<file path="src/rtl/prog_loader.sv">
// Byte-serial program loader for the MIPS32 core: packs a big-endian byte
// stream into words, writes them into instruction memory and releases the core.
module prog_loader #(
  parameter int ADDR_W = 10
) (
  input  logic              clk1,
  input  logic              rst,
  input  logic              load_req,
  input  logic              s_valid,
  input  logic [7:0]        s_data,
  input  logic              s_last,
  output logic              s_ready,
  output logic              imem_we,
  output logic [ADDR_W-1:0] imem_addr,
  output logic [31:0]       imem_wdata,
  output logic              cpu_hold,
  output logic              cpu_start,
  output logic [ADDR_W:0]   word_count,
  output logic              busy,
  output logic              err
);

  localparam logic [2:0] ST_IDLE  = 3'd0;
  localparam logic [2:0] ST_RECV  = 3'd1;
  localparam logic [2:0] ST_WRITE = 3'd2;
  localparam logic [2:0] ST_DONE  = 3'd3;
  localparam logic [2:0] ST_ERR   = 3'd4;

  localparam logic [ADDR_W:0] CAPACITY = {1'b1, {ADDR_W{1'b0}}};
  localparam logic [ADDR_W:0] ONE      = {{ADDR_W{1'b0}}, 1'b1};

  logic [2:0]  state;
  logic [1:0]  byte_idx;
  logic [23:0] partial;
  logic        last_word;
  logic        accept;

  // s_ready is only ever high in RECV, so an accepted byte implies RECV
  assign accept = s_valid && s_ready;

  always_ff @(posedge clk1) begin
    if (rst) begin
      state      <= ST_IDLE;
      byte_idx   <= 2'd0;
      partial    <= 24'd0;
      last_word  <= 1'b0;
      s_ready    <= 1'b0;
      imem_we    <= 1'b0;
      imem_addr  <= '0;
      imem_wdata <= 32'd0;
      cpu_hold   <= 1'b1;
      cpu_start  <= 1'b0;
      word_count <= '0;
      busy       <= 1'b0;
      err        <= 1'b0;
    end else begin
      case (state)
        ST_IDLE, ST_ERR: begin
          if (load_req) begin
            state      <= ST_RECV;
            s_ready    <= 1'b1;
            busy       <= 1'b1;
            cpu_hold   <= 1'b1;
            err        <= 1'b0;
            word_count <= '0;
            byte_idx   <= 2'd0;
          end
        end

        ST_RECV: begin
          if (accept) begin
            byte_idx <= byte_idx + 2'd1;
            // overflow or a program ending mid-word both abort without writing
            if ((word_count == CAPACITY) || (s_last && (byte_idx != 2'd3))) begin
              state   <= ST_ERR;
              s_ready <= 1'b0;
              busy    <= 1'b0;
              err     <= 1'b1;
            end else if (byte_idx == 2'd3) begin
              state      <= ST_WRITE;
              s_ready    <= 1'b0;
              imem_we    <= 1'b1;
              imem_addr  <= word_count[ADDR_W-1:0];
              imem_wdata <= {partial, s_data};
              last_word  <= s_last;
            end else begin
              partial <= {partial[15:0], s_data};
            end
          end
        end

        ST_WRITE: begin
          imem_we    <= 1'b0;
          word_count <= word_count + ONE;
          if (last_word) begin
            state     <= ST_DONE;
            cpu_start <= 1'b1;
          end else begin
            state   <= ST_RECV;
            s_ready <= 1'b1;
          end
        end

        ST_DONE: begin
          state     <= ST_IDLE;
          cpu_start <= 1'b0;
          cpu_hold  <= 1'b0;
          busy      <= 1'b0;
        end

        default: begin
          state     <= ST_IDLE;
          s_ready   <= 1'b0;
          imem_we   <= 1'b0;
          cpu_start <= 1'b0;
          busy      <= 1'b0;
        end
      endcase
    end
  end

endmodule

</file>
<file path="config.mk">
export PLATFORM = asap7
export DESIGN_NAME = prog_loader
export DESIGN_NICKNAME = d
export VERILOG_FILES = /design/src/rtl/prog_loader.sv
export SDC_FILE = /design/constraint.sdc
export NUM_CORES = 1
export LEC_CHECK = 0
export ABC_AREA = 1
export BUFFER_PORTS_ARGS = -buffer_cell BUFx2_ASAP7_75t_R
export CAP_MARGIN = 25
export CELL_PAD_IN_SITES_DETAIL_PLACEMENT = 0
export CELL_PAD_IN_SITES_GLOBAL_PLACEMENT = 1
export CORE_MARGIN = 1
export CORE_UTILIZATION = 45
export CORNER = TC
export CTS_CLUSTER_DIAMETER = 15
export CTS_CLUSTER_SIZE = 20
export DETAILED_ROUTE_END_ITERATION = 10
export MAX_ROUTING_LAYER = M5
export PLACE_DENSITY = 0.77
export SETUP_SLACK_MARGIN = 15.0
export SLEW_MARGIN = 0
export SYNTH_ARGS = -nofsm -noshare
export SYNTH_HDL_FRONTEND = slang
export SYNTH_SLANG_ARGS = --single-unit
</file>
<file path="constraint.sdc">
# times in ps, capacitances in fF
create_clock -name clk1 -period 358 [get_ports clk1]
set_clock_uncertainty 15 [all_clocks]
set_input_delay 17.9 -clock clk1 [delete_from_list [all_inputs] [get_ports clk1]]
set_output_delay 17.9 -clock clk1 [all_outputs]
set_load 3 [all_outputs]
</file>
Word-level counts from Yosys, hierarchy flattened
Cells that the tools add are included.

storage, ports and cells
  word-level logic and storage cells = 88
  flip-flop bits (word level) = 89
  bits of input ports = 13
  output and inout port bits = 59

operators by class
  add/sub/neg operators = 2
  reduce and logical (&&, ||, !) cells = 21
  mux-type cells = 31
  bitwise operators = 6
  equality and inequality tests = 15

operators with widths
  cell                     number
  $pmux W11 S2             1
  $reduce_and A4 Y1        5
  $ne A2 B2 Y1 const B     8
  $mux W1                  14
  $mux W3                  4
  $add A11 B1 Y11 const B  1
  $eq A11 B11 Y1 const B   1
  $mux W11                 1
  $pmux W3 S3              1
  $pmux W1 S2              4
  $eq A3 B2 Y1 const B     2
  $mux W2                  3
  $not A1 Y1               6
  $reduce_and A2 Y1        3
  $reduce_and A3 Y1        2
  $reduce_bool A2 Y1       3
  $reduce_or A3 Y1         2
  $reduce_and A5 Y1        1
  $pmux W1 S4              1
  $pmux W2 S2              1
  $eq A3 B1 Y1 const B     1
  $eq A3 B3 Y1 const B     1
  $logic_not A3 Y1         1
  $ne A3 B3 Y1 const B     1
  other kinds (6)          7

Longest topological paths before layout
Gate-level depths: netlist of the first run.

  word-level depth = 6
  mapped depth = 10
  mapped depth without buffers = 9

Least setup slack after synthesis of the first run
OpenSTA, ideal clock, no wires.

  path type = reg-to-reg
  start point = register state[0]
  end point = register partial[6]
  period minus slack after synthesis = 289.8 ps
  path slack = 68.2 ps
  required time = 321.5 ps
  cell stages (with the launch flop) = 11
  path buffers = 1
  setup time = 21.5 ps
  arrival = 253.3 ps
  cells stage by stage = DFFHQNx1 -> INVx4 -> NAND2x2 -> NOR2x2 -> INVx3 -> NOR2x2 -> INVx4 -> NOR2x2 -> BUFx12f -> AO21x1 -> AOI21x1

on the way
  longest elaborated chain between the ends = 2

RTL lines
  element                      RTL line  source
  start: declaration           32        logic [2:0] state;
  start signal: assignment     43        state <= ST_IDLE;
  start signal: assignment     60        state <= ST_RECV;
  start signal: assignment     75        state <= ST_ERR;
  $eq A3 B1 Y1                 57        case (state)
  $reduce_and A4 Y1 (no line)  n/a
  end signal: assignment       87        partial <= {partial[15:0], s_data};
  end: declaration             34        logic [23:0] partial;

Every way passes these cells.
A chain may end at the register's enable or synchronous reset.

Worst setup path in the final report of the first run
  start point = register state[0]
  end point = register imem_wdata[0]

on the way
  longest elaborated chain between the ends = 2

RTL lines
  element                      RTL line  source
  $eq A3 B1 Y1                 57
  $reduce_and A4 Y1 (no line)  n/a
  end signal: assignment       84        imem_wdata <= {partial, s_data};
  end: declaration             15        output logic [31:0] imem_wdata,

Every way passes these cells.

==> results.yml, run 1 <==
setup_path:
  worst-setup-path-type: "reg -> reg"
  crit_required_ps: 398
  start_kind: "register"
  critical_path_buf_inv_count: 3
  crit_chain: "INVx4 > NAND2x2 > NOR2x2 > AND3x1 > NAND2x1 > BUFx6f > AOI21x1 > OA21x2 > BUFx2"
  critPathArrivalTime_ps: 366
  worstPathMaxFanout: 42
  rr_worst_depth: 9
  rrSetupSlack_ps: 32
  rr_startpoint: "state[0]"
  max_stage_delay_ps: 73
  cp-end-kind: "register"
  crit_cells: 9
  slowest_stage: "DFFHQNx1"
  r2r-end: "imem_wdata[0]"
  path_delay_family: "simple AND/OR/NAND/NOR gates"
logic_synthesis:
  synth_warnings: 1
  ys_top_cells_by_count: "INVx1 (95), DFFHQNx1 (89), AOI21x1 (78)"
  yosysMostFrequentCell: "INVx1"
  syn_nets: 511
  async_flop_share_pct: 0
  synth_area_um2: 62.9
  synth_seq_cells: 89
  yosysTopAreaCell: "DFFHQNx1"
  syn_avg_cell_area_um2: 0.126
  synth_ff_type: "DFFHQNx1"
  syn_inst: 498
  synth-seq-area-share_pct: 41.3
  synthTopCellsByArea: "DFFHQNx1 (41%), AOI21x1 (14%), OA21x2 (8.0%)"
  yosysUniqueCellTypes: 30
  yosysTopAreaCellShare_pct: 41.3
sta:
  finalHoldViolCount: 0
  holdWs_ps: 2.33
  maxSlewHeadroom_pct: 57.7
  setup_violations: 0
  fin_crit_sh_pct: 91.0
  min_period_ps: 326
  fmax_ghz: 3.07
  rsz0062_at_grt: "false"
  fin_setup_tns_ps: 0
  slew_violations: 0
  tightest_slew_ps: 135
die:
  die_w_um: 13.8
  num_rows: 43
  die_h_um: 13.8
  fp.dieArea_um2: 191
  io_pins: 72
  start_util_pct: 46.0
  core_area_um2: 137
placed_design:
  hpwl_um: 825
  place_congestion: 0.553
  placed_area_um2: 68.8
  portBuffers: 71
layout:
  n_antenna_cell: 0
  nFillCells: 772
  seqCellArea_um2: 26.0
  area_growth_pct: 16.1
  drive_gt1_share_pct: 33.6
  stdcell_area_um2: 73.0
  multi_input_area_um2: 29.6
  nets: 606
hold_path:
  min_path_cells: 5
  hold_start: "s_data[4]"
  hold_class: "in -> reg"
  holdPathEnd: "partial[4]"
power_and_ir_drop:
  powerDensity_nw_per_um2: 7280
  ir_drop_v: 0.00279
  p_leak_nw: 70.5
  power.total_mw: 0.532
cts:
  holdBufCountCts: 35
  clock_sinks: 89
  tritoncts: "built"
  clkLatencyLatePin_ps: 65
  postCtsSetupRepairBufs: 0
  htreeDepth: 3
  cts_root_buf: "BUFx4"
  cts_made_buffers: 9
  cts-resized-gates: 0
  path_clk_slew_ps: 26
  cts_buffer_depth: 2
global_routing:
  grt_max_degree: 45
  grt.total_usage_pct: 9.91
  grt_pass1_wl_um: 1920
  gr-total-overflow: 0
  grt_pass1_vias: 4294
detailed_routing:
  ant_nets: 0
  drcViolationCount: 0
  vias: 4312
  drt-wirelength-per-cell_um: 1.70
  drtIter0Drc: 91
  viasPerCell: 6.30
  routed_wl_um: 1170
  first_pass_iters: 3
flow_run:
  maxCapViolCount: 0
run_status:
  status: "finished clean"
[flip-flops by register name, summed over array words and instances (netlist names), 2 cells and up]
| register | count |
|---|---|
| partial | 24 |
| byte_idx | 2 |
| imem_wdata | 32 |
| word_count | 11 |
| state | 3 |
| imem_addr | 10 |
[layer usage]
metal / GRT usage (%) / vias to the layer above / wire, um
M5: 2.99 / 0 / 43
M6: - / 0 / 0
M3: 15.8 / 152 / 588
M4: 1.73 / 54 / 55
M1: - / 1801 / -
M7: - / - / 0
M2: 16.4 / 2305 / 478
[power breakdown]
part	total [mW]	internal (mW)	switching [mW]
combinational	0.0572	0.0182	0.0389
clock	0.176	0.0787	0.0974
sequential	0.298	0.296	0.00218
[cells by family (layout without fill, tap and decap cells)]
kind of cell           Yosys count  count (layout)  share of synthesized area [%]
flip-flops                      89              89                           41.3
XOR/XNOR                         1               1                          0.255
AND/OR/NAND/NOR                102             102                           16.9
AO/OA/AOI/OAI                  175             175                           29.9
buffers and inverters          131             231                           11.6
[stage by stage]
| step | worst slack, ps | instances | util (%) |
|---|---|---|---|
| global placement | 44.6 | 633 | 50.3 |
| finish | 32.2 | 684 | 53.4 |
| CTS | 36.5 | 684 | 53.4 |
| detailed placement | 40.0 | 633 | 50.3 |
| global route | 20.4 | 684 | 53.4 |
| floorplan | 68.2 | 498 | - |
[placed cells by master (no fill, tap or decap), drive strengths merged]
cell type,count
AOI21,78
BUF,128
NAND3,13
INV,103
AND2,9
DFFHQN,89
XOR2,1
AND4,4
AOI221,1
AND3,7
NOR3,1
OR3,4
AOI211,2
AO21,37
NOR2,25
NAND2,23
OR4,16
AO32,1
OA21,49
OAI21,7
[how the worst max path moves through the flow]
stage | start | endpoint | slack (ps)
floorplan | state[0] | partial[6] | 68
global placement | state[0] | partial[3] | 45
detailed placement | state[0] | partial[4] | 40
CTS | state[0] | partial[4] | 37
global route | state[0] | partial[4] | 20
finish | state[0] | imem_wdata[0] | 32
[worst min-delay path: stages]
cell,delay [ps]
BUFx2,15
BUFx2,17
BUFx2,20
NAND3x1,16
AOI21x1,11
[cell type report]
type / instances / area share (%)
Inverter: 102 / 6.35
Tap cell: 86 / 3.43
Timing Repair Buffer: 113 / 11.8
Clock buffer: 15 / 2.22
Clock inverter: 1 / 0.0998
Multi-Input combinational cell: 278 / 40.6
Sequential cell: 89 / 35.5
Note: power is estimated with default switching activity, not from simulation.
==> inputs of run 2 (changes only) <==
--- a/config.mk
+++ b/config.mk
@@ -17,7 +17,7 @@
 export CTS_CLUSTER_SIZE = 20
 export DETAILED_ROUTE_END_ITERATION = 10
 export MAX_ROUTING_LAYER = M5
-export PLACE_DENSITY = 0.77
+export PLACE_DENSITY = 0.83
 export SETUP_SLACK_MARGIN = 15.0
 export SLEW_MARGIN = 0
 export SYNTH_ARGS = -nofsm -noshare
==> run 2 against run 1 <==
Critical path depth unchanged. Non-clock buffer count up 6. Flip-flop and latch count unchanged. Highest routed layer unchanged. Utilization up 0.78 points. Register-to-register slack worse by 9 ps. Routed wire length down 0.26%. First-iteration DRC count down 1.1%. Global-route usage up 0.17 points. Worst hold slack better by 4.5 ps. Die area unchanged. Largest cell class unchanged. Largest power group unchanged. Clock-buffer cell count unchanged. Setup slack worse by 8.6 ps.
==> results.yml, run 2 (synthesis gave the netlist of run 1 again) <==
setup_path:
  rr_worst_depth: 9
  crit_required_ps: 397
  critPathArrivalTime_ps: 373
  cp-endpoint: "imem_wdata[4]"
  max_stage_delay_ps: 72
  critPathLaunch: "state[0]"
  rr_startpoint: "state[0]"
  rrSetupSlack_ps: 24
  worst-setup-path-type: "reg -> reg"
  crit_chain: "INVx4 > NAND2x2 > NOR2x2 > AND3x1 > NAND2x1 > BUFx6f > AOI21x1 > OA21x2 > BUFx2"
  r2r-end: "imem_wdata[4]"
  cp-end-kind: "register"
  slowest_stage: "DFFHQNx1"
  start_kind: "register"
  worstPathMaxFanout: 68
cts:
  path_clk_slew_ps: 26
  clkLatencyLatePin_ps: 66
  cts_made_buffers: 9
  clock_sinks: 89
  cts_root_buf: "BUFx4"
  cts-resized-gates: 0
  tritoncts: "built"
  htreeDepth: 3
  cts_buffer_depth: 2
run_status:
  status: "finished clean"
global_routing:
  grt_pass1_wl_um: 1940
  grt.total_usage_pct: 10.1
  grt_use_m4_pct: 1.96
  m2_usage_pct: 16.6
  grt_pass1_vias: 4213
  grtUsagem3_pct: 15.9
  gr-total-overflow: 0
  grt.busiest_layer: "M2"
  grt_max_degree: 69
sta:
  slew_violations: 0
  rsz0062_at_grt: "false"
  fmax_ghz: 2.99
  setup_violations: 0
  finalHoldViolCount: 0
  fin_setup_tns_ps: 0
  maxSlewHeadroom_pct: 56.8
  min_period_ps: 334
  fin_crit_sh_pct: 93.4
  tightest_slew_ps: 138
detailed_routing:
  first_pass_iters: 2
  drcViolationCount: 0
  vias: 4300
  drtIter0Drc: 90
  ant_nets: 0
  viasPerCell: 6.23
  routed_wl_um: 1160
  drt-wirelength-per-cell_um: 1.68
layout:
  n_antenna_cell: 0
  area_growth_pct: 17.8
  largest_register_ffs: 32
  nets: 612
  final_cell_mix: "BUFx2 (110), INVx1 (95), DFFHQNx1 (89)"
  post_layout_nonfiller_instances: 690
  nFillCells: 743
  top_regs: "imem_wdata (32), partial (24), word_count (11)"
  final_util_pct: 54.2
  top_register: "imem_wdata"
  final_common_cell: "BUFx2"
  drive_gt1_share_pct: 34.3
power_and_ir_drop:
  powerDensity_nw_per_um2: 7920
  ir_drop_v: 0.00360
  p_leak_nw: 71.9
placed_design:
  place_congestion: 0.551
  hpwl_um: 817
  placedCellCount: 633
  portBuffers: 71
die:
  fp.dieArea_um2: 191
  num_rows: 43
  core_area_um2: 137
  die_h_um: 13.8
  die_w_um: 13.8
  io_pins: 72
  start_util_pct: 46.0
hold_path:
  hold_class: "in -> reg"
flow_run:
  maxCapViolCount: 0
-- run 2: where the power goes --
group	switching (mW)	leakage (nW)	internal [mW]
logic	0.0397	49.2	0.0191
clock network	0.101	3.30	0.129
registers	0.00210	19.5	0.296
-- run 2: layout make-up --
cell class / count / area [um^2] / share of cell area [%]
sequential: 89 / 26.0 / 35.0
tap: 86 / 2.51 / 3.39
timing repair buffer: 119 / 8.92 / 12.0
multi-input combinational: 278 / 29.6 / 40.0
clock inverter: 1 / 0.0729 / 0.0984
inverter: 102 / 4.64 / 6.26
clock buffer: 15 / 2.35 / 3.17
-- run 2: timing repair --
| action | in CTS | in global routing |
|---|---|---|
| setup buffers | 0 | 1 |
| endpoints found under the setup margin | 0 | 2 |
| endpoints found under the hold margin | 38 | 0 |
| hold buffers | 40 | 0 |
-- run 2: how the worst min path moves through the flow --
| stage | slack, ps | to | start | cells after the start |
|---|---|---|---|---|
| floorplan | 14 | last_word | s_last | 1 |
| global placement | 35 | imem_wdata[5] | s_data[5] | 2 |
| detailed placement | 35 | imem_wdata[5] | s_data[5] | 2 |
| CTS | 5 | cpu_hold | load_req | 6 |
| global route | 8 | cpu_hold | load_req | 6 |
| finish | 7 | cpu_hold | load_req | 6 |
-- run 2: critical path, delay by kind of cell (launching register included) --
family          cells  cell delay, ps
buf+inv             3              84
simple gates        4              79
flops               1              72
compound gates      2              51
-- run 2: layer usage --
| layer | wire [um] | share of wire [%] |
|---|---|---|
| M7 | 0 | 0 |
| M6 | 0 | 0 |
| M5 | 47 | 4.0 |
| M4 | 58 | 5.0 |
| M3 | 589 | 51 |
| M2 | 467 | 40 |
-- run 2: through the flow --
stage	setup slack, ps	power, mW	hold WS [ps]	area (um^2)
after global routing	15.4	0.601	7.78	74.1
final	23.6	0.587	6.83	74.1
after detailed placement	41.1	0.364	34.5	68.7
after CTS	29.6	0.589	5.48	74.0
after global placement	46.2	0.363	34.5	68.7
after floorplan	68.2	0.357	13.7	62.9
==> inputs of run 3 (changes only) <==
--- a/config.mk
+++ b/config.mk
@@ -6,7 +6,7 @@
 export NUM_CORES = 1
 export LEC_CHECK = 0
 export ABC_AREA = 1
-export BUFFER_PORTS_ARGS = -buffer_cell BUFx2_ASAP7_75t_R
+export BUFFER_PORTS_ARGS = -buffer_cell BUFx3_ASAP7_75t_R
 export CAP_MARGIN = 25
 export CELL_PAD_IN_SITES_DETAIL_PLACEMENT = 0
 export CELL_PAD_IN_SITES_GLOBAL_PLACEMENT = 1
==> run 3 against run 2 <==
Clock power fell by 17%. Combinational power barely moved. Flip-flop and latch count did not move. Routed wire length fell by 0.95%. Highest routed layer unchanged. Utilization rose by 0.29 points. Non-clock buffer count fell by 1. Largest power group unchanged. Via count rose by 0.28%. Die area did not move. Setup slack got worse by 1.7 ps. First-iteration DRC count fell by 4.4%. Fmax fell by 0.50%.
==> results.yml, run 3 (synthesis gave the netlist of run 1 again) <==
run_status:
  status: "finished clean"
hold_path:
  holdPathEnd: "byte_idx[0]"
  hold_class: "in -> reg"
  min_path_cells: 4
  hold_start: "rst"
cts:
  cts_root_buf: "BUFx4"
  clock_sinks: 89
  path_clk_slew_ps: 26
  tritoncts: "built"
  htreeDepth: 3
  cts_buffer_depth: 2
  cts_made_buffers: 9
  clkLatencyLatePin_ps: 65
  cts-resized-gates: 0
  postCtsSetupRepairBufs: 0
sta:
  setup_violations: 0
  maxSlewHeadroom_pct: 42.0
  fin_setup_tns_ps: 0
  rsz0062_at_grt: "true"
  fin_crit_sh_pct: 93.9
  tightest_slew_ps: 186
  fmax_ghz: 2.98
  finalHoldViolCount: 0
  min_period_ps: 336
  slew_violations: 0
global_routing:
  gr-total-overflow: 0
  grt_max_degree: 69
  grt_pass1_vias: 4324
  grt_pass1_wl_um: 1950
  grt.total_usage_pct: 10.1
setup_path:
  max_stage_delay_ps: 73
  rr_startpoint: "state[0]"
  path_delay_family: "simple AND/OR/NAND/NOR gates"
  r2r-end: "imem_wdata[1]"
  crit_chain: "INVx4 > NAND2x2 > NOR2x2 > AND3x1 > NAND2x1 > BUFx10 > AOI21x1 > OA21x2 > BUFx2"
  slowest_stage: "DFFHQNx1"
  crit_required_ps: 396
  rr_worst_depth: 9
  cp-end-kind: "register"
  start_kind: "register"
  critical_path_buf_inv_count: 3
  rrSetupSlack_ps: 22
  worst-setup-path-type: "reg -> reg"
  worstPathMaxFanout: 68
  critPathArrivalTime_ps: 374
layout:
  top_regs: "imem_wdata (32), partial (24), word_count (11)"
  nFillCells: 733
  drive_gt1_share_pct: 34.1
  final_cell_mix: "INVx1 (95), DFFHQNx1 (89), AOI21x1 (78)"
  final_common_cell: "INVx1"
  top_register: "imem_wdata"
  stdcell_area_um2: 74.5
  n_antenna_cell: 0
  area_growth_pct: 18.4
  nets: 611
  largest_register_ffs: 32
die:
  die_w_um: 13.8
  io_pins: 72
  die_h_um: 13.8
  core_area_um2: 137
  num_rows: 43
  fp.dieArea_um2: 191
  start_util_pct: 46.0
flow_run:
  maxCapViolCount: 0
detailed_routing:
  routed_wl_um: 1150
  first_pass_iters: 3
  ant_nets: 0
  vias: 4312
  viasPerCell: 6.27
  drt-wirelength-per-cell_um: 1.67
  drcViolationCount: 0
  drtIter0Drc: 86
power_and_ir_drop:
  ir_drop_v: 0.00326
  p_leak_nw: 75.3
  powerDensity_nw_per_um2: 7360
placed_design:
  portBuffers: 71
  hpwl_um: 803
  placed_area_um2: 69.7
  place_congestion: 0.545
-- run 3: cell count changes in the layout (fill, tap and decap cells not counted) --
cell,change
BUFx10,+3
BUFx2,-70
BUFx3,+70
BUFx24,-2
INVx3,-1
BUFx6f,-2
-- run 3: final cells by class --
cell class / instances / area [um^2] / share of cell area [%]
Multi-Input combinational cell: 278 / 29.6 / 39.8
Sequential cell: 89 / 26.0 / 34.8
Timing Repair Buffer: 118 / 9.86 / 13.2
Inverter: 102 / 4.64 / 6.23
Tap cell: 86 / 2.51 / 3.37
Clock buffer: 15 / 1.88 / 2.53
-- run 3: worst max-delay path by stage --
| stage | from | end | slack, ps | cells past startpoint |
|---|---|---|---|---|
| after global routing | state[0] | partial[17] | 8 | 10 |
| after CTS | state[0] | partial[17] | 22 | 10 |
| after global placement | state[0] | partial[17] | 46 | 9 |
| after detailed placement | state[0] | partial[17] | 39 | 9 |
| final | state[0] | imem_wdata[1] | 22 | 9 |
| after floorplan | state[0] | partial[6] | 68 | 10 |
-- run 3: layer usage --
layer / track usage (%) / up-vias / wire (um)
M1: - / 1810 / -
M2: 16.6 / 2301 / 468
M3: 15.8 / 145 / 581
M4: 1.92 / 56 / 46
M5: 3.46 / 0 / 54
M6: - / 0 / 0
M7: - / - / 0
-- run 3: timing repair --
| action | in CTS | in global routing |
|---|---|---|
| hold buffers | 40 | 0 |
| endpoints found under the hold margin | 31 | 0 |
| setup endpoints to repair | 0 | 1 |
-- run 3: metrics by stage --
step / total power, mW / cells / utilization (%) / hold WS [ps] / setup WS [ps]
2_1_floorplan: 0.357 / 498 / - / 13.7 / 68.2
3_3_place_gp: 0.364 / 633 / 51.0 / 31.3 / 45.9
3_5_place_dp: 0.365 / 633 / 51.0 / 31.9 / 38.8
4_1_cts: 0.552 / 688 / 54.5 / 4.57 / 21.8
5_1_grt: 0.563 / 688 / 54.5 / 4.57 / 7.82
6_report: 0.548 / 688 / 54.5 / 6.87 / 21.9
-- run 3: worst register-to-register path, stage delays in order, from the launching register on --
cell	delay (ps)
DFFHQNx1	73
INVx4	23
NAND2x2	16
NOR2x2	20
AND3x1	30
NAND2x1	14
BUFx10	39
AOI21x1	50
OA21x2	26
BUFx2	18
-- run 3: report_power, final --
part | internal (mW) | switching (mW)
Combinational | 0.0198 | 0.0392
Clock | 0.0955 | 0.0953
Sequential | 0.296 | 0.00217
